$ cat src/rtl/console_text_writer.sv
// Write-side controller for the text console character RAM: consumes a byte stream,
// tracks the cursor, handles CR/LF/BS and scrolls by advancing rowOffset and clearing a line.
module console_text_writer #(
    parameter int COLS   = 100,
    parameter int ROWS   = 60,
    parameter int ADDR_W = 13
) (
    input  logic              vgaClock,
    input  logic              reset,
    input  logic [7:0]        charIn,
    input  logic              charValid,
    output logic              charReady,
    input  logic              clearReq,
    output logic              busy,
    output logic [ADDR_W-1:0] addrWChar,
    output logic [7:0]        dataWChar,
    output logic              weChar,
    output logic [5:0]        rowOffset
);
    localparam int COL_W = $clog2(COLS);
    localparam int CNT_W = ADDR_W + 1;
    localparam int TOTAL = COLS * ROWS;

    typedef enum logic [1:0] {S_CLEAR_ALL, S_IDLE, S_WRITE, S_CLEAR_LINE} state_t;

    state_t            state_q, state_d;
    logic [COL_W-1:0]  col_q, col_d;
    logic [5:0]        row_q, row_d;
    logic [5:0]        off_q, off_d;
    logic [CNT_W-1:0]  cnt_q, cnt_d;
    logic              scroll_q, scroll_d;
    logic              we_q, we_d;
    logic [ADDR_W-1:0] addr_q, addr_d;
    logic [7:0]        data_q, data_d;

    // Physical row = (row + offset) mod ROWS, both operands already < ROWS.
    logic [6:0]        phys_sum;
    logic [5:0]        phys_row;
    logic [ADDR_W-1:0] row_base;
    logic              at_bottom;
    logic [5:0]        off_inc;

    always_comb begin
        phys_sum  = {1'b0, row_q} + {1'b0, off_q};
        phys_row  = (phys_sum >= 7'(ROWS)) ? 6'(phys_sum - 7'(ROWS)) : phys_sum[5:0];
        row_base  = ADDR_W'(phys_row) * ADDR_W'(COLS);
        at_bottom = (row_q == 6'(ROWS - 1));
        off_inc   = (off_q == 6'(ROWS - 1)) ? 6'd0 : off_q + 6'd1;
    end

    always_comb begin
        state_d  = state_q;
        col_d    = col_q;
        row_d    = row_q;
        off_d    = off_q;
        cnt_d    = cnt_q;
        scroll_d = scroll_q;
        we_d     = 1'b0;
        addr_d   = addr_q;
        data_d   = data_q;
        case (state_q)
            S_CLEAR_ALL: begin
                col_d    = '0;
                row_d    = '0;
                off_d    = '0;
                scroll_d = 1'b0;
                if (cnt_q < CNT_W'(TOTAL)) begin
                    we_d   = 1'b1;
                    addr_d = ADDR_W'(cnt_q);
                    data_d = 8'h20;
                    cnt_d  = cnt_q + 1'b1;
                end else begin
                    state_d = S_IDLE;
                end
            end
            S_IDLE: begin
                if (clearReq) begin
                    state_d = S_CLEAR_ALL;
                    cnt_d   = '0;
                end else if (charValid) begin
                    if (charIn >= 8'h20 && charIn <= 8'h7E) begin
                        we_d    = 1'b1;
                        addr_d  = row_base + ADDR_W'(col_q);
                        data_d  = charIn;
                        state_d = S_WRITE;
                        if (col_q == COL_W'(COLS - 1)) begin
                            col_d = '0;
                            if (at_bottom) begin
                                off_d    = off_inc;
                                scroll_d = 1'b1;
                            end else begin
                                row_d = row_q + 6'd1;
                            end
                        end else begin
                            col_d = col_q + 1'b1;
                        end
                    end else if (charIn == 8'h0A) begin
                        col_d = '0;
                        if (at_bottom) begin
                            off_d   = off_inc;
                            cnt_d   = '0;
                            state_d = S_CLEAR_LINE;
                        end else begin
                            row_d = row_q + 6'd1;
                        end
                    end else if (charIn == 8'h0D) begin
                        col_d = '0;
                    end else if (charIn == 8'h08 && col_q != '0) begin
                        col_d   = col_q - 1'b1;
                        we_d    = 1'b1;
                        addr_d  = row_base + ADDR_W'(col_q - 1'b1);
                        data_d  = 8'h20;
                        state_d = S_WRITE;
                    end
                end
            end
            S_WRITE: begin
                scroll_d = 1'b0;
                cnt_d    = '0;
                state_d  = scroll_q ? S_CLEAR_LINE : S_IDLE;
            end
            S_CLEAR_LINE: begin
                // row_q sits at the bottom here, so row_base is the freshly exposed line.
                if (cnt_q < CNT_W'(COLS)) begin
                    we_d   = 1'b1;
                    addr_d = row_base + ADDR_W'(cnt_q);
                    data_d = 8'h20;
                    cnt_d  = cnt_q + 1'b1;
                end else begin
                    state_d = S_IDLE;
                end
            end
            default: state_d = S_CLEAR_ALL;
        endcase
    end

    always_ff @(posedge vgaClock) begin
        if (reset) begin
            state_q  <= S_CLEAR_ALL;
            col_q    <= '0;
            row_q    <= '0;
            off_q    <= '0;
            cnt_q    <= '0;
            scroll_q <= 1'b0;
            we_q     <= 1'b0;
            addr_q   <= '0;
            data_q   <= 8'h20;
        end else begin
            state_q  <= state_d;
            col_q    <= col_d;
            row_q    <= row_d;
            off_q    <= off_d;
            cnt_q    <= cnt_d;
            scroll_q <= scroll_d;
            we_q     <= we_d;
            addr_q   <= addr_d;
            data_q   <= data_d;
        end
    end

    assign charReady = (state_q == S_IDLE) && !clearReq;
    assign busy      = (state_q != S_IDLE);
    assign weChar    = we_q;
    assign addrWChar = addr_q;
    assign dataWChar = data_q;
    assign rowOffset = off_q;
endmodule

$ cat config.mk
export PLATFORM = asap7
export DESIGN_NAME = console_text_writer
export DESIGN_NICKNAME = d
export VERILOG_FILES = /design/src/rtl/console_text_writer.sv
export SDC_FILE = /design/constraint.sdc
export NUM_CORES = 1
export LEC_CHECK = 0
export BUFFER_PORTS_ARGS = -buffer_cell BUFx4_ASAP7_75t_R
export CORE_ASPECT_RATIO = 0.7
export CORE_UTILIZATION = 61
export CORNER = TC
export CTS_CLUSTER_DIAMETER = 25
export DETAILED_ROUTE_END_ITERATION = 8
export GPL_TIMING_DRIVEN = 0
export MAX_ROUTING_LAYER = M5
export PLACE_DENSITY = 0.91
export SLEW_MARGIN = 30
export SYNTH_ARGS = -nofsm -noshare
export SYNTH_HDL_FRONTEND = slang
export SYNTH_SLANG_ARGS = --single-unit
$ cat constraint.sdc
# times in ps, capacitances in fF
create_clock -name vgaClock -period 955 [get_ports vgaClock]
set_input_delay 238.75 -clock vgaClock [delete_from_list [all_inputs] [get_ports vgaClock]]
set_output_delay 238.75 -clock vgaClock [all_outputs]
set_load 1 [all_outputs]
$ cat asap7_excerpts/config.mk
# Excerpt of asap7/config.mk
# A value set with ?= is a default, which the design's own settings replace.
export DONT_USE_CELLS          = *x1p*_ASAP7* *xp*_ASAP7*
export DONT_USE_CELLS          += SDF* ICG*
export IO_PLACER_H             ?= M4
export IO_PLACER_V             ?= M5
export MIN_ROUTING_LAYER       ?= M2
export MIN_CLK_ROUTING_LAYER   ?= M4
export MAX_ROUTING_LAYER       ?= M7
$ cat asap7_excerpts/tech.lef
# Excerpt of asap7/lef/asap7_tech_1x_201209.lef
LAYER M2
  TYPE ROUTING ;
  DIRECTION HORIZONTAL ;
  WIDTH 0.018 ;
  PITCH 0.045 0.036 ;
END M2
LAYER M3
  TYPE ROUTING ;
  DIRECTION VERTICAL ;
  PITCH 0.036 ;
  WIDTH 0.018 ;
END M3
LAYER M4
  TYPE ROUTING ;
  DIRECTION HORIZONTAL ;
  PITCH 0.048 ;
  WIDTH 0.024 ;
END M4
LAYER M5
  TYPE ROUTING ;
  DIRECTION VERTICAL ;
  PITCH 0.048 ;
  WIDTH 0.024 ;
END M5
LAYER M6
  TYPE ROUTING ;
  DIRECTION HORIZONTAL ;
  PITCH 0.064 ;
  WIDTH 0.032 ;
END M6
LAYER M7
  TYPE ROUTING ;
  DIRECTION VERTICAL ;
  PITCH 0.064 ;
  WIDTH 0.032 ;
  TYPE ROUTING ;
  DIRECTION VERTICAL ;
END M7
# Excerpt of asap7/lef/asap7sc7p5t_28_R_1x_220121a.lef
SITE asap7sc7p5t
  CLASS CORE ;
  SIZE 0.054 BY 0.270 ;
END asap7sc7p5t
$ cat asap7_excerpts/setRC.tcl
# Excerpt of asap7/setRC.tcl
# Resistance in kohm and capacitance in fF, per um of wire. Final timing uses extracted values instead.
set_layer_rc -layer M2 -resistance 4.62311E-02 -capacitance 1.84542E-01
set_layer_rc -layer M3 -resistance 3.63251E-02 -capacitance 1.53955E-01
set_layer_rc -layer M4 -resistance 2.03083E-02 -capacitance 1.89434E-01
set_layer_rc -layer M5 -resistance 1.93005E-02 -capacitance 1.71593E-01
set_layer_rc -layer M6 -resistance 1.18619E-02 -capacitance 1.76146E-01
set_layer_rc -layer M7 -resistance 1.25311E-02 -capacitance 1.47030E-01
set_wire_rc -signal -resistance 3.23151E-02 -capacitance 1.73323E-01
set_wire_rc -clock -resistance 5.13971E-02 -capacitance 1.44549E-01
$ cat asap7_excerpts/cells.lib
/* Excerpt of the cell library that the flow read, with its values unchanged. It holds, for a
   selection of cell families, the type with the most total area after synthesis of run 1. It also
   covers part of the worst setup path after synthesis of run 1. Delay tables are given for some
   arcs of that path, cut to the rows and columns near its slews and loads. Of an arc's conditions,
   only those that set its delay on the path are kept. Further tables are examples, with their first
   few index points only. All files have the units and conditions of the first. Everything else is
   left out. */
/* asap7/lib/NLDM/asap7sc7p5t_AO_RVT_TT_nldm_211120.lib.gz */
library (asap7sc7p5t_AO_RVT_TT_nldm_211120) {
  delay_model : table_lookup;
  capacitive_load_unit (1,ff);
  leakage_power_unit : "1pW";
  time_unit : "1ps";
  voltage_unit : "1V";
  input_threshold_pct_fall : 50;
  input_threshold_pct_rise : 50;
  nom_temperature : 25;
  nom_voltage : 0.7;
  output_threshold_pct_fall : 50;
  output_threshold_pct_rise : 50;
  slew_lower_threshold_pct_fall : 10;
  slew_lower_threshold_pct_rise : 10;
  slew_upper_threshold_pct_fall : 90;
  slew_upper_threshold_pct_rise : 90;
  operating_conditions (PVT_0P7V_25C) {
    process : 1;
    temperature : 25;
    voltage : 0.7;
  }
  lu_table_template (delay_template_7x7_x1) {
    variable_1 : input_net_transition;
    variable_2 : total_output_net_capacitance;
  }
  cell (AOI21x1_ASAP7_75t_R) {
    area : 0.11664;
    pin (Y) {
      direction : output;
      function : "(!A1 * !B) + (!A2 * !B)";
      max_capacitance : 23.04;
      timing () {
        related_pin : "A2";
        timing_sense : negative_unate;
        timing_type : combinational;
        cell_fall (delay_template_7x7_x1) {
          index_1 ("10, 20");
          index_2 ("1.44, 2.88");
          values ( \
            "11.1392, 15.2868", \
            "13.3614, 17.7008" \
          );
        }
      }
    }
    pin (A1) {
      direction : input;
      capacitance : 1.11252;
      rise_capacitance : 1.09883;
      fall_capacitance : 1.11252;
    }
    pin (A2) {
      direction : input;
      capacitance : 0.963289;
      rise_capacitance : 0.963289;
      fall_capacitance : 0.962465;
    }
    pin (B) {
      direction : input;
      capacitance : 1.13437;
      rise_capacitance : 1.13437;
      fall_capacitance : 1.1324;
    }
  }
}
/* asap7/lib/NLDM/asap7sc7p5t_INVBUF_RVT_TT_nldm_220122.lib.gz */
library (asap7sc7p5t_INVBUF_RVT_TT_nldm_211120) {
  lu_table_template (delay_template_7x7_x1) {
    variable_1 : input_net_transition;
    variable_2 : total_output_net_capacitance;
  }
  cell (BUFx2_ASAP7_75t_R) {
    area : 0.0729;
    pin (Y) {
      direction : output;
      function : "A";
      max_capacitance : 92.16;
      timing () {
        related_pin : "A";
        timing_sense : positive_unate;
        timing_type : combinational;
        cell_rise (delay_template_7x7_x1) {
          index_1 ("10, 20, 40");
          index_2 ("5.76, 11.52");
          values ( \
            "28.3809, 39.8884", \
            "31.5351, 43.0399", \
            "37.1229, 48.6769" \
          );
        }
      }
    }
    pin (A) {
      direction : input;
      capacitance : 0.534279;
      rise_capacitance : 0.534279;
      fall_capacitance : 0.53423;
    }
  }
  cell (INVx1_ASAP7_75t_R) {
    area : 0.04374;
    leakage_power () {
      value : 51.1588;
    }
    pin (Y) {
      direction : output;
      function : "!A";
      max_capacitance : 46.08;
    }
    pin (A) {
      direction : input;
      capacitance : 0.619928;
      rise_capacitance : 0.619928;
      fall_capacitance : 0.619647;
    }
  }
}
/* asap7/lib/NLDM/asap7sc7p5t_SEQ_RVT_TT_nldm_220123.lib */
library (asap7sc7p5t_SEQ_RVT_TT_nldm_220123) {
  power_lut_template (passive_power_template_7x1) {
    variable_1 : input_transition_time;
  }
  cell (DFFHQNx1_ASAP7_75t_R) {
    area : 0.2916;
    leakage_power () {
      value : 229.737;
    }
    pin (QN) {
      direction : output;
      function : "IQN";
      max_capacitance : 46.08;
    }
    pin (CLK) {
      direction : input;
      capacitance : 0.474736;
      rise_capacitance : 0.474467;
      fall_capacitance : 0.474736;
      internal_power () {
        when : "(!D * !QN)";
        fall_power (passive_power_template_7x1) {
          index_1 ("5, 10, 20");
          values ( \
            "0.573837, 0.570405, 0.564506" \
          );
        }
      }
    }
    pin (D) {
      direction : input;
      capacitance : 0.558822;
      rise_capacitance : 0.558822;
      fall_capacitance : 0.555706;
    }
    ff (IQN,IQNN) {
      clocked_on : "CLK";
      next_state : "!D";
    }
  }
}
/* asap7/lib/NLDM/asap7sc7p5t_SIMPLE_RVT_TT_nldm_211120.lib.gz */
library (asap7sc7p5t_SIMPLE_RVT_TT_nldm_211120) {
  lu_table_template (delay_template_7x7_x1) {
    variable_1 : input_net_transition;
    variable_2 : total_output_net_capacitance;
  }
  cell (AND3x1_ASAP7_75t_R) {
    area : 0.08748;
    leakage_power () {
      value : 100.76;
    }
    pin (Y) {
      direction : output;
      function : "(A * B * C)";
      max_capacitance : 46.08;
      timing () {
        related_pin : "C";
        timing_sense : positive_unate;
        timing_type : combinational;
        cell_rise (delay_template_7x7_x1) {
          index_1 ("5, 10, 20, 40, 80");
          index_2 ("0.72, 1.44, 2.88");
          values ( \
            "23.3016, 27.0503, 33.5195", \
            "24.2844, 28.0267, 34.4878", \
            "26.0358, 29.7683, 36.2138", \
            "28.9377, 32.7618, 39.3041", \
            "33.3822, 37.2865, 43.9505" \
          );
        }
      }
    }
    pin (A) {
      direction : input;
      capacitance : 0.589755;
      rise_capacitance : 0.589102;
      fall_capacitance : 0.589755;
    }
    pin (B) {
      direction : input;
      capacitance : 0.553015;
      rise_capacitance : 0.553015;
      fall_capacitance : 0.541101;
    }
    pin (C) {
      direction : input;
      capacitance : 0.55229;
      rise_capacitance : 0.55229;
      fall_capacitance : 0.539277;
    }
  }
  cell (FAx1_ASAP7_75t_R) {
    area : 0.20412;
    pin (CON) {
      direction : output;
      function : "(!A * !B) + (!A * !CI) + (!B * !CI)";
      max_capacitance : 46.08;
      timing () {
        related_pin : "B";
        timing_sense : negative_unate;
        timing_type : combinational;
        when : "(!A * CI)";
        cell_rise (delay_template_7x7_x1) {
          index_1 ("10, 20");
          index_2 ("0.72, 1.44");
          values ( \
            "22.0323, 27.8644", \
            "25.1712, 31.0582" \
          );
        }
      }
    }
    pin (SN) {
      direction : output;
      function : "(A * B * !CI) + (A * !B * CI) + (!A * B * CI) + (!A * !B * !CI)";
      max_capacitance : 46.08;
    }
    pin (A) {
      direction : input;
      capacitance : 1.82696;
      rise_capacitance : 1.82329;
      fall_capacitance : 1.82696;
    }
    pin (B) {
      direction : input;
      capacitance : 1.99671;
      rise_capacitance : 1.99586;
      fall_capacitance : 1.99671;
    }
    pin (CI) {
      direction : input;
      capacitance : 1.49446;
      rise_capacitance : 1.4923;
      fall_capacitance : 1.49446;
    }
  }
  cell (NAND2x1_ASAP7_75t_R) {
    area : 0.08748;
    leakage_power () {
      value : 91.2355;
    }
    pin (Y) {
      direction : output;
      function : "(!A) + (!B)";
      max_capacitance : 46.08;
    }
    pin (A) {
      direction : input;
      capacitance : 0.990183;
      rise_capacitance : 0.990183;
      fall_capacitance : 0.953971;
    }
    pin (B) {
      direction : input;
      capacitance : 0.990331;
      rise_capacitance : 0.988843;
      fall_capacitance : 0.990331;
    }
  }
  cell (OR3x1_ASAP7_75t_R) {
    area : 0.08748;
    pin (Y) {
      direction : output;
      function : "(A) + (B) + (C)";
      max_capacitance : 46.08;
      timing () {
        related_pin : "B";
        timing_sense : positive_unate;
        timing_type : combinational;
        cell_rise (delay_template_7x7_x1) {
          index_1 ("10, 20, 40");
          index_2 ("1.44, 2.88");
          values ( \
            "18.6326, 24.4727", \
            "21.6863, 27.5411", \
            "25.8686, 31.7771" \
          );
        }
      }
    }
    pin (A) {
      direction : input;
      capacitance : 0.591509;
      rise_capacitance : 0.591509;
      fall_capacitance : 0.589412;
    }
    pin (B) {
      direction : input;
      capacitance : 0.553062;
      rise_capacitance : 0.541743;
      fall_capacitance : 0.553062;
    }
    pin (C) {
      direction : input;
      capacitance : 0.553348;
      rise_capacitance : 0.540973;
      fall_capacitance : 0.553348;
    }
  }
  cell (XNOR2x2_ASAP7_75t_R) {
    area : 0.16038;
    leakage_power () {
      value : 236.537;
    }
    pin (Y) {
      direction : output;
      function : "(A * B) + (!A * !B)";
      max_capacitance : 92.16;
    }
    pin (A) {
      direction : input;
      capacitance : 0.972655;
      rise_capacitance : 0.968393;
      fall_capacitance : 0.972655;
    }
    pin (B) {
      direction : input;
      capacitance : 0.940348;
      rise_capacitance : 0.940348;
      fall_capacitance : 0.83577;
    }
  }
}
Yosys cells after proc, flatten, opt, wreduce, memory -nomap -nowiden
Cells that the tools add are included.

word-level totals
  register bits after elaboration = 58
  latch bits = 0
  bits in writable memories = 0
  ROM bits = 0
  bits of input ports = 12
  output and inout bits = 30
  logic and storage cells = 150
  memories kept = 0

cells by class
  $add $sub $neg = 11
  $mul = 1
  div/mod/pow operators = 0
  order comparisons = 5
  eq/ne operators = 32
  shift operators = 0
  mux-type cells = 76
  bitwise logic cells = 0
  reduce and logical (&&, ||, !) cells = 16

operators by type and width
  operator                                                      number
  2-to-1 mux 13 bit                                             8
  2-to-1 mux 14 bit                                             7
  2-to-1 mux 6 bit                                              14
  2-to-1 mux 8 bit                                              8
  one-hot mux 14 bit (4 select lines)                           1
  2-to-1 mux 7 bit                                              7
  one-hot mux 13 bit (3 select lines)                           1
  != test 3 bit, second input constant                          9
  adder 13 bit                                                  2
  equality test 8 x 4 -> 1 bit, second input constant           3
  one-hot mux 6 bit (2 select lines)                            2
  one-hot mux 8 bit (3 select lines)                            1
  2-to-1 mux 2 bit                                              10
  != test 5 bit, second input constant                          4
  != test 2 bit, second input constant                          9
  AND reduction 6 bit                                           3
  adder 14 x 1 -> 14 bit, second input constant                 1
  less-than comparator 14 x 13 -> 1 bit, second input constant  1
  less-than comparator 14 x 7 -> 1 bit, second input constant   1
  one-hot mux 7 bit (2 select lines)                            1
  adder 13 x 7 -> 13 bit                                        1
  2-to-1 mux 1 bit                                              13
  adder 6 x 1 -> 6 bit, second input constant                   2
  equality test 6 bit, second input constant                    2
  other kinds (26)                                              30

Longest topological paths before layout
Gate-level depths: netlist of run 1.

  word-level depth = 12
  mapped depth = 24
  depth with buffers taken out = 22

Least setup slack after synthesis of run 1
Ideal clock, no wire load.

  path kind = input -> register
  start point = input port charIn[2]
  end point = register addr_q[11] (netlist: addrWChar[11])
  setup time = 20.5 ps
  data arrival time = 857.3 ps
  data required time = 934.5 ps
  setup slack = 77.1 ps
  stages = 23
  path buffers = 1
  cells stage by stage = AND3x1 > AND5x1 > OR3x1 > BUFx2 > AND3x1 > AND2x2 > XNOR2x2 > AO21x1 > FAx1 > INVx1 > FAx1 > MAJx2 > AOI21x1 > FAx1 > INVx1 > FAx1 > FAx1 > INVx1 > FAx1 > XOR2x2 > XNOR2x2 > NAND2x1 > AO32x1

between the ends
  cells in the longest elaborated chain, start to end = 6
  elaborated cells between the ends (all ways) = 15
  classes of those cells = order compare (2); eq/ne (6); mux (4); reduce/logical (3)

RTL lines
  element                                                                                                RTL line  RTL
  start: declaration                                                                                     10        input logic [7:0] charIn,
  greater-or-equal comparator 8 x 6 -> 1 bit or less-or-equal comparator 8 x 7 -> 1 bit (tied branches)  81        if (charIn >= 8'h20 && charIn <= 8'h7E) begin
  logical AND 1 bit                                                                                      81
  2-to-1 mux 13 bit                                                                                      81
  2-to-1 mux 13 bit                                                                                      80        end else if (charValid) begin
  2-to-1 mux 13 bit                                                                                      77        if (clearReq) begin
  one-hot mux 13 bit (3 select lines)                                                                    61        case (state_q)
  end signal: assignment                                                                                 156       addr_q <= addr_d;
  end: declaration                                                                                       33        logic [ADDR_W-1:0] addr_q, addr_d;

Parallel ways exist; a longest one is shown, timed or not. The select of a mux whose other input is x is not followed.
A chain may end at the register's enable or synchronous reset.

Final worst setup path of run 1
Ends and elaborated chain as after synthesis.

Use of the excerpt's cells after synthesis of run 1
cells by type
  cell                           number  total area (µm²)
  DFFHQNx1                       57      16.621
  XNOR2x2                        37      5.934
  NAND2x1                        45      3.937
  AND3x1                         41      3.587
  INVx1                          72      3.149
  OR3x1                          34      2.974
  BUFx2                          34      2.479
  FAx1                           11      2.245
  AOI21x1                        12      1.400
  types not in the excerpt (33)  271     30.035
  all cells                      614     72.361

Slew, load and delay along the worst setup path after synthesis of run 1
Ideal clock, no wire load.

start of the path
  path kind = input -> register
  input arrival = 238.8 ps

arcs
  cell     arc        transitions   slew at the input (ps)  fanout  load (fF)  arc delay (ps)  output arrival (ps)
  AND3x1   C to Y     rise to rise  0.0                     2       1.49       26.3            265.1
  AND5x1   E to Y     rise to rise  19.3                    2       1.77       46.8            311.9
  OR3x1    B to Y     rise to rise  25.6                    4       2.62       27.7            339.5
  BUFx2    A to Y     rise to rise  26.1                    10      7.70       37.1            376.7
  AND3x1   C to Y     rise to rise  37.4                    2       1.47       32.5            409.2
  AND2x2   B to Y     rise to rise  19.6                    1       0.94       22.7            431.9
  XNOR2x2  B to Y     rise to fall  10.3                    1       0.57       33.5            465.4
  AO21x1   A2 to Y    fall to fall  9.5                     1       2.00       25.2            490.6
  FAx1     B to CON   fall to rise  18.4                    1       0.62       23.8            514.4
  INVx1    A to Y     rise to fall  39.3                    1       1.49       17.9            532.3
  FAx1     CI to CON  fall to rise  19.6                    2       2.09       34.0            566.3
  MAJx2    A to Y     rise to rise  56.4                    1       0.96       34.4            600.7
  AOI21x1  A2 to Y    rise to fall  12.1                    1       1.49       11.8            612.5
  FAx1     CI to CON  fall to rise  16.9                    1       0.62       21.3            633.8
  INVx1    A to Y     rise to fall  33.9                    1       1.49       16.7            650.5
  FAx1     CI to CON  fall to rise  18.2                    1       1.49       28.8            679.4
  FAx1     CI to CON  rise to fall  54.4                    2       1.22       31.2            710.5
  INVx1    A to Y     fall to rise  37.5                    1       1.49       20.3            730.8
  FAx1     CI to CON  rise to fall  23.2                    1       0.92       21.0            751.8
  XOR2x2   A to Y     fall to rise  26.9                    1       0.94       37.5            789.3
  XNOR2x2  B to Y     rise to fall  11.0                    1       0.99       34.7            824.1
  NAND2x1  B to Y     fall to rise  10.5                    1       0.42       9.0             833.1
  AO32x1   A2 to Y    rise to rise  15.3                    1       0.56       24.2            857.3

at the end point
  data arrival time = 857.3 ps
  data required time = 934.5 ps
  setup slack = 77.1 ps

==> results_dict.tcl, run 1 <==
set metrics [dict create \
    outcome "completed" \
    yosysTopAreaCellShare_pct 23.0 \
    p_int_uw 112 \
    wire_per_inst_um 2.11 \
    hp-class "reg2reg" \
    routed_wl_mm 1.55 \
    drive_above_1_share_pct 38.0 \
    hold_viol_final 0 \
    synth_top_area_cell "DFFHQNx1" \
    clkSlewWorstSetupHoldPaths_ps 20 \
    place_congestion 0.665 \
    maxCapViolations 0 \
    startpoint_type "primary input" \
    detail-route-antenna-nets 0 \
    holdPathStages 1 \
    arrival_ps 930 \
    synth.distinct_cells 42 \
    synth_ff_type "DFFHQNx1" \
    drtPass1Iterations 4 \
    end_kind "flip-flop" \
    syn-num-nets 637 \
    vias 5789 \
    cp_max_fo 10 \
    vdd_drop_max_mv 1.07 \
    drcViolationCount 0 \
    grt_setup_unrepaired "no" \
    overflow 0 \
    p_per_area_nw_per_um2 1830 \
    hold_buffers 0 \
    netlist_area_um2 72.4 \
    synth_area_leaders "DFFHQNx1 (23%), XNOR2x2 (8.2%), NAND2x1 (5.4%)" \
    diodes 0 \
    cts_num_sinks 57 \
    fin_tns_setup_ps 0 \
    start_util_pct 62.7 \
    core_area_um2 115 \
    min-delay-start "dataWChar[5]" \
    clockRootBuffer "BUFx4" \
    skew_ps 4.07 \
    die_x_um 15.0 \
    drt-initial-drc-count 204 \
    post-cts-setup-buffers 0 \
    rr_worst_depth 20 \
    final_cell_area_um2 80.2 \
    drv_slew 0 \
    grt_pass1_wl_mm 2.49 \
    maxSlewHeadroom_pct 60.4 \
    crit_start "charIn[2]" \
    power_frac_clock_pct 41.9 \
    synth_most_common_cell "INVx1" \
    yosys_warnings 1 \
    dr_wl_m3_um 741 \
    syn_inst 614 \
    fmax_mhz 1140 \
    max_slew.worst_pin.slew_ps 127 \
    viasPerCell 7.89 \
    ys_seq_area_share_pct 23.0 \
    track_usage_pct 14.9 \
    grt_pass1_vias 5249 \
    fin_crit_ps 880 \
    worstSetupPathType "in2reg" \
    finalCritPeriodShare_pct 92.2 \
    synth.avg_cell_area_um2 0.118 \
    die_h_um 11.1 \
    required_ps 1005 \
    ys_ff_latch 57 \
    p_sw_share_pct 23.3 \
    ioPinCount 42 \
    clock_latency_ps 63 \
    cts_buffer_depth 2 \
    p_switching_uw 34.0 \
    io_buffers 40 \
    r2r_start "row_q[1]" \
    synthArstFlopShare_pct 0 \
    num-nets-final 688 \
    wl_m2_um 567 \
    cts_made_buffers 9 \
    fp-row-count 33 \
    syn_to_final_growth_pct 10.8 \
    dp_slack_ps 8.00 \
    wl_m4_um 210 \
    cts_resized 0 \
    synth_commonest_cells "INVx1 (72), DFFHQNx1 (57), NAND2x1 (45), AND3x1 (41), XNOR2x2 (37)" \
    die_area_um2 167 \
    setup_viol 0 \
    grt_max_degree 11 \
    worst_slack_ps 74.9 \
    dp_hpwl_mm 1.20 \
    placed_area_um2 78.4 \
    p_comb_share_pct 9.2 \
    pwr-share-seq_pct 48.9 \
    leakagePower_nw 85.2 \
    total_power_uw 146 \
    tritoncts "built" \
    htreeDepth 3 \
]
sequential cells by signal, indices dropped and copies added (netlist names):
signal	flops
scroll_q	1
col_q	7
state_q	2
dataWChar	7
cnt_q	14
addrWChar	13
weChar	1
row_q	6
rowOffset	6
stage by stage:
stage                     hold WS, ps  cells  util (%)
after floorplan                  50.3    614         -
after global placement           52.2    720      67.9
after detailed placement         52.8    720      67.9
after CTS                        52.9    734      69.4
after global routing             55.4    734      69.4
final                            52.8    734      69.4
power by group through the flow:
stage / clock (mW) / sequential, mW / combinational [mW]
final: 0.0613 / 0.0715 / 0.0135
after global routing: 0.0632 / 0.0715 / 0.0140
after floorplan: 0 / 0.0743 / 0.00993
after global placement: 0 / 0.0743 / 0.0131
after CTS: 0.0609 / 0.0716 / 0.0134
after detailed placement: 0 / 0.0744 / 0.0133
cells in the final DEF, fill, tap and decap left out, types with 3 or more instances in the layout:
| cell type | Yosys | routed |
|---|---|---|
| OA21x2 | 19 | 19 |
| AO22x1 | 3 | 3 |
| AO221x1 | 3 | 3 |
| AOI21x1 | 12 | 12 |
| MAJx2 | 6 | 6 |
| OR2x2 | 18 | 18 |
| OR4x1 | 10 | 10 |
| OA211x2 | 23 | 23 |
| BUFx2 | 34 | 35 |
| AOI211x1 | 8 | 8 |
| BUFx3 | 6 | 6 |
| AND4x1 | 10 | 10 |
| BUFx4 | 0 | 49 |
| AO32x1 | 15 | 15 |
| OR3x1 | 34 | 34 |
| DFFHQNx1 | 57 | 57 |
| INVx1 | 72 | 72 |
| AND5x1 | 3 | 3 |
| FAx1 | 11 | 11 |
| AND3x1 | 41 | 41 |
| OR5x1 | 8 | 8 |
| AO21x1 | 26 | 26 |
| OAI22x1 | 3 | 3 |
| NOR2x1 | 30 | 30 |
| AND2x2 | 30 | 30 |
| NOR3x1 | 3 | 3 |
| XOR2x2 | 14 | 14 |
| NAND2x1 | 45 | 45 |
| XNOR2x2 | 37 | 37 |
| OAI21x1 | 16 | 16 |
per-layer routing:
| metal | vias to the layer above | track usage, % | part of all wire, % |
|---|---|---|---|
| M1 | 2190 | - | - |
| M2 | 3083 | 27.4 | 37 |
| M3 | 467 | 22.9 | 48 |
| M4 | 49 | 3.31 | 14 |
| M5 | 0 | 1.78 | 1.9 |
| M6 | 0 | - | 0 |
| M7 | - | - | 0 |
logic make-up after synthesis:
group | share of synthesized area [%]
simple gates | 29.9
compound gates | 22.5
buf+inv | 9.07
flops | 23.0
xor+xnor | 11.3
fa+ha+maj | 4.19
other cells | 0.0604
worst max-delay path, cell delays in order:
cell	delay, ps
BUFx4	22
AND3x1	30
AND5x1	48
OR3x1	34
BUFx2	45
AND3x1	34
AND2x2	24
XNOR2x2	35
AO21x1	26
FAx1	26
INVx1	19
FAx1	36
MAJx2	35
AOI21x1	12
FAx1	22
INVx1	18
FAx1	33
FAx1	36
INVx1	22
FAx1	22
XOR2x2	38
XNOR2x2	35
NAND2x1	10
AO32x1	26
worst paths after layout:
path	endpoint	slack [ps]
worst min register to register	dataWChar[5]	53
worst max register to register	addrWChar[11]	150
worst min-delay path	dataWChar[5]	53
worst max-delay path	addrWChar[11]	75
layout make-up:
type | count | area, µm²
Buffer | 42 | 3.30
Clock buffer | 13 | 1.75
Clock inverter | 1 | 0.0729
Fill cell | 571 | 35.3
Inverter | 74 | 3.27
Multi-Input combinational cell | 440 | 49.1
Sequential cell | 57 | 16.6
Tap cell | 66 | 1.92
Tie cell | 1 | 0.0437
Timing Repair Buffer | 40 | 4.08
(Power assumes the default switching activity.)
==> inputs of run 2 (changes only) <==
--- a/config.mk
+++ b/config.mk
@@ -7,13 +7,13 @@
 export LEC_CHECK = 0
 export BUFFER_PORTS_ARGS = -buffer_cell BUFx4_ASAP7_75t_R
 export CORE_ASPECT_RATIO = 0.7
-export CORE_UTILIZATION = 61
+export CORE_UTILIZATION = 66
 export CORNER = TC
 export CTS_CLUSTER_DIAMETER = 25
 export DETAILED_ROUTE_END_ITERATION = 8
 export GPL_TIMING_DRIVEN = 0
 export MAX_ROUTING_LAYER = M5
-export PLACE_DENSITY = 0.91
+export PLACE_DENSITY = 0.95
 export SLEW_MARGIN = 30
 export SYNTH_ARGS = -nofsm -noshare
 export SYNTH_HDL_FRONTEND = slang
==> constraint.sdc (replaced) <==
# times in ps, capacitances in fF
create_clock -name vgaClock -period 1020 [get_ports vgaClock]
set_input_delay 255 -clock vgaClock [delete_from_list [all_inputs] [get_ports vgaClock]]
set_output_delay 255 -clock vgaClock [all_outputs]
set_load 1 [all_outputs]
==> run 2 against run 1 <==
Compared with the run above: sequential power fell by 6.3%; core utilization grew 4.7 points; global-route usage increased by 1.2 points; combinational power fell by 6%; hold slack improved by 1.4 ps; clock skew rose by 0.19 ps; register-to-register slack gained 48 ps; final cell count is 0.14% lower; sequential share of layout area is 0.072 points higher.
==> results_dict.tcl, run 2 (same netlist as run 1, synthesis figures left out) <==
set metrics [dict create \
    cts_num_sinks 57 \
    viasPerCell 7.93 \
    r2r_slack_ps 198 \
    grt_max_degree 11 \
    drive_above_1_share_pct 38.1 \
    leakagePower_nw 84.8 \
    cts_resized 0 \
    dp_hpwl_mm 1.17 \
    end_kind "flip-flop" \
    top_layer "M5" \
    finalCritPeriodShare_pct 88.5 \
    cp.depth 24 \
    drcViolationCount 0 \
    fin_util_pct 74.1 \
    die_area_um2 156 \
    routed_wl_mm 1.53 \
    maxCapViolations 0 \
    clockRootBuffer "BUFx4" \
    drtPass1Iterations 4 \
    clock_latency_ps 63 \
    crit_family "adder cells" \
    p_per_area_nw_per_um2 1630 \
    required_ps 1069 \
    start_util_pct 67.1 \
    crit_top_cell "FAx1" \
    wl_m4_um 202 \
    post-cts-setup-buffers 0 \
    dp_slack_ps 61.2 \
    r2r_start "row_q[1]" \
    wl_m2_um 547 \
    arrival_ps 952 \
    worst_slack_ps 118 \
    largest_reg_flops 14 \
    die_h_um 10.8 \
    max_slew.worst_pin.slew_ps 130 \
    crit_start "charIn[2]" \
    track_usage_pct 16.1 \
    dr_wl_m3_um 740 \
    place_congestion 0.646 \
    maxSlewHeadroom_pct 59.3 \
    setup_viol 0 \
    wire_per_inst_um 2.09 \
    regMostFlops "cnt_q" \
    grt_pass1_vias 5239 \
    cp_max_fo 10 \
    io_buffers 40 \
    core_area_um2 108 \
    overflow 0 \
    endpoint "addrWChar[11]" \
    slowest_stage "AND5x1" \
    drt-initial-drc-count 203 \
    num-nets-final 688 \
    ioPinCount 42 \
    hp-class "reg2reg" \
    mostFrequentLayoutCells "INVx1 (72), DFFHQNx1 (57), BUFx4 (49)" \
    grt_pass1_wl_mm 2.49 \
    syn_to_final_growth_pct 10.4 \
    worstSetupPathType "in2reg" \
    total_power_uw 130 \
    grt_setup_unrepaired "no" \
    outcome "completed" \
    htreeDepth 3 \
    cts_buffer_depth 2 \
    cts_made_buffers 9 \
    hold_viol_final 0 \
    vdd_drop_max_mv 0.528 \
    skew_ps 4.26 \
    final_common_cell "INVx1" \
    detail-route-antenna-nets 0 \
    critical-path-max-stage-delay_ps 48 \
    drv_slew 0 \
    final_cell_area_um2 79.9 \
    fin_tns_setup_ps 0 \
    rr_worst_depth 20 \
    rr_endpoint "addrWChar[11]" \
    clkSlewWorstSetupHoldPaths_ps 20 \
    fp-row-count 32 \
    fmax_mhz 1110 \
    worstPathCellList "BUFx4 -> AND3x1 -> AND5x1 -> OR3x1 -> BUFx2 -> AND3x1 -> AND2x2 -> XNOR2x2 -> AO21x1 -> FAx1 -> INVx1 -> FAx1 -> MAJx2 -> AOI21x1 -> FAx1 -> INVx1 -> FAx1 -> FAx1 -> INVx1 -> FAx1 -> XOR2x2 -> XNOR2x2 -> NAND2x1 -> AO32x1" \
    die_x_um 14.5 \
    hold_buffers 0 \
    path_buf_inv 5 \
    startpoint_type "primary input" \
    vias 5815 \
    tritoncts "built" \
    fin_crit_ps 902 \
    placed_area_um2 78.3 \
    diodes 0 \
]
run 2: cell types whose count changed in the layout (fill, tap and decap cells not counted):
cell | previous run | this run
BUFx2 | 35 | 36
BUFx24 | 1 | 0
BUFx4f | 1 | 2
INVx3 | 1 | 0
INVx5 | 0 | 1
run 2: area by class of cell:
cell class | count | area [µm²]
buffer | 42 | 3.30
clock buffer | 14 | 1.50
clock inverter | 1 | 0.102
fill | 486 | 27.9
inverter | 74 | 3.27
multi-input combinational | 440 | 49.1
sequential | 57 | 16.6
tap | 64 | 1.87
tie | 1 | 0.0437
timing repair buffer | 40 | 4.08
run 2: through the flow:
stage	std cells	hold WS [ps]
3_3_place_gp	718	52.0
5_1_grt	733	58.0
2_1_floorplan	614	50.3
3_5_place_dp	718	53.1
6_report	733	54.2
4_1_cts	733	53.8
run 2: metal layers:
metal / vias to the layer above / global-route usage [%]
M7: - / -
M6: 0 / -
M5: 0 / 3.22
M4: 47 / 3.07
M3: 469 / 24.4
M2: 3108 / 29.2
M1: 2191 / -
run 2: report_power, final:
group / leakage (nW) / switching [mW] / internal, mW / total, mW
logic: 70.3 / 0.00664 / 0.00598 / 0.0127
registers: 12.5 / 0.000579 / 0.0664 / 0.0670
clock network: 1.92 / 0.0249 / 0.0259 / 0.0508
run 2: worst min-delay path by stage:
| stage | cells after the start | end | slack (ps) | from |
|---|---|---|---|---|
| 6_report | 1 | dataWChar[5] | 54 | dataWChar[5] |
| 5_1_grt | 1 | dataWChar[5] | 58 | dataWChar[5] |
| 4_1_cts | 1 | dataWChar[5] | 54 | dataWChar[5] |
| 3_5_place_dp | 1 | dataWChar[5] | 53 | dataWChar[5] |
| 3_3_place_gp | 1 | addrWChar[0] | 52 | addrWChar[0] |
| 2_1_floorplan | 1 | addrWChar[0] | 50 | addrWChar[0] |
==> inputs of run 3 (changes only) <==
--- a/config.mk
+++ b/config.mk
@@ -6,14 +6,16 @@
 export NUM_CORES = 1
 export LEC_CHECK = 0
 export BUFFER_PORTS_ARGS = -buffer_cell BUFx4_ASAP7_75t_R
-export CORE_ASPECT_RATIO = 0.7
-export CORE_UTILIZATION = 66
+export CELL_PAD_IN_SITES_DETAIL_PLACEMENT = 1
+export CELL_PAD_IN_SITES_GLOBAL_PLACEMENT = 1
+export CORE_UTILIZATION = 52
 export CORNER = TC
 export CTS_CLUSTER_DIAMETER = 25
 export DETAILED_ROUTE_END_ITERATION = 8
 export GPL_TIMING_DRIVEN = 0
 export MAX_ROUTING_LAYER = M5
 export PLACE_DENSITY = 0.95
+export REMOVE_ABC_BUFFERS = 1
 export SLEW_MARGIN = 30
 export SYNTH_ARGS = -nofsm -noshare
 export SYNTH_HDL_FRONTEND = slang
==> run 3 against run 2 <==
Compared with the run above: final area shrank 2.5%; hold slack lost 1.3 ps; clock skew is essentially flat; core utilization shrank 17 points; setup slack gained 3.9 ps; critical path type unchanged; critical endpoint unchanged; largest power group is now the clock network; highest routed layer unchanged.
==> results_dict.tcl, run 3 (same netlist as run 1, synthesis figures left out) <==
set metrics [dict create \
    outcome "completed" \
    fin_util_pct 57.3 \
    cp_max_fo 13 \
    setup_viol 0 \
    die_x_um 13.8 \
    crit_top_cell "FAx1" \
    detail-route-antenna-nets 0 \
    worst_slack_ps 122 \
    cts_buffer_depth 2 \
    ioPinCount 42 \
    dp_hpwl_mm 1.22 \
    clockRootBuffer "BUFx4" \
    drt-initial-drc-count 109 \
    slowest_stage "OR3x1" \
    worstSetupPathType "in2reg" \
    routed_wl_mm 1.60 \
    grt_setup_unrepaired "no" \
    fin_crit_ps 898 \
    dp_slack_ps 51.6 \
    drive_above_1_share_pct 34.0 \
    crit_family "simple AND/OR/NAND/NOR gates" \
    io_buffers 40 \
    startpoint_type "primary input" \
    multiInputGateArea_um2 49.1 \
    total_power_uw 148 \
    drv_slew 0 \
    fmax_mhz 1110 \
    start_util_pct 53.2 \
    die_area_um2 190 \
    skew_ps 4.22 \
    worstPathCellList "BUFx4 -> AND3x1 -> AND5x1 -> OR3x1 -> AND3x1 -> AND2x2 -> XNOR2x2 -> AO21x1 -> FAx1 -> INVx1 -> FAx1 -> MAJx2 -> AOI21x1 -> FAx1 -> INVx1 -> FAx1 -> FAx1 -> INVx1 -> FAx1 -> XOR2x2 -> XNOR2x2 -> NAND2x1 -> AO32x1" \
    p_per_area_nw_per_um2 1900 \
    track_usage_pct 13.5 \
    clock_latency_ps 64 \
    ff_latch_area_um2 16.6 \
    finalCritPeriodShare_pct 88.1 \
    fillers 1011 \
    tritoncts "built" \
    viasPerCell 7.69 \
    htreeDepth 3 \
    max_slew.worst_pin.slew_ps 177 \
    wire_per_inst_um 2.25 \
    placed_area_um2 75.7 \
    grt_pass1_wl_mm 2.60 \
    overflow 0 \
    place_congestion 0.610 \
    critical-path-max-stage-delay_ps 65 \
    drtPass1Iterations 4 \
    num-nets-final 646 \
    fp-row-count 43 \
    placed_cells 698 \
    diodes 0 \
    leakagePower_nw 79.6 \
    die_h_um 13.8 \
    end_kind "flip-flop" \
    post-cts-setup-buffers 0 \
    maxCapViolations 0 \
    drcViolationCount 0 \
    cts_num_sinks 57 \
    maxSlewHeadroom_pct 44.8 \
    fin_tns_setup_ps 0 \
    hold_buffers 0 \
    grt_max_degree 25 \
    largest_reg_flops 14 \
    vias 5484 \
    vdd_drop_max_mv 1.09 \
    regMostFlops "cnt_q" \
    cts_resized 0 \
    syn_to_final_growth_pct 7.68 \
    grt_pass1_vias 5378 \
    arrival_ps 948 \
    holdWs_ps 52.9 \
    cts_made_buffers 9 \
    path_buf_inv 4 \
    core_area_um2 136 \
    hold_viol_final 0 \
    stdcell_count 713 \
    final_cell_area_um2 77.9 \
    clkSlewWorstSetupHoldPaths_ps 22 \
    final_common_cell "INVx1" \
    required_ps 1069 \
    hp-class "reg2reg" \
    mostFrequentLayoutCells "INVx1 (72), DFFHQNx1 (57), BUFx4 (49)" \
]
## run 3: final timing paths
check                       end  slack (ps)         start  cells past startpoint
hold reg to reg    dataWChar[5]          53  dataWChar[5]                      1
hold / removal     dataWChar[5]          53  dataWChar[5]                      1
setup / recovery  addrWChar[11]         122     charIn[2]                     23
setup reg to reg  addrWChar[11]         192      row_q[1]                     20
## run 3: cell type report
class,count,area share (%)
inverters,74,4.19
tie cells,1,0.0561
flip-flops and latches,57,21.3
multi-input cells,440,63.1
repair buffers,40,5.24
clock inverters,2,0.187
clock buffers,13,2.71
well taps,86,3.22
## run 3: worst reg2reg max path: stages, from the launching register on
cell	delay, ps
DFFHQNx1	77
INVx1	33
FAx1	47
MAJx2	37
MAJx2	28
XNOR2x2	48
AND4x1	25
OR2x2	27
NOR2x1	26
XNOR2x2	43
AND3x1	22
FAx1	53
FAx1	103
FAx1	52
FAx1	36
INVx1	22
FAx1	23
XOR2x2	39
XNOR2x2	36
NAND2x1	10
AO32x1	29
## run 3: power by group
| part | internal [mW] | switching [mW] | leakage (nW) |
|---|---|---|---|
| Clock | 0.0419 | 0.0268 | 3.10 |
| Combinational | 0.00562 | 0.00646 | 64.0 |
| Sequential | 0.0663 | 0.000571 | 12.5 |
## run 3: layer usage
metal  track usage (%)  wire length (µm)  vias up
M4                2.13               128       45
M7                   -                 0        -
M3                22.5               835      278
M5                2.49                41        0
M6                   -                 0        0
M1                   -                 -     2107
M2                22.9               599     3054
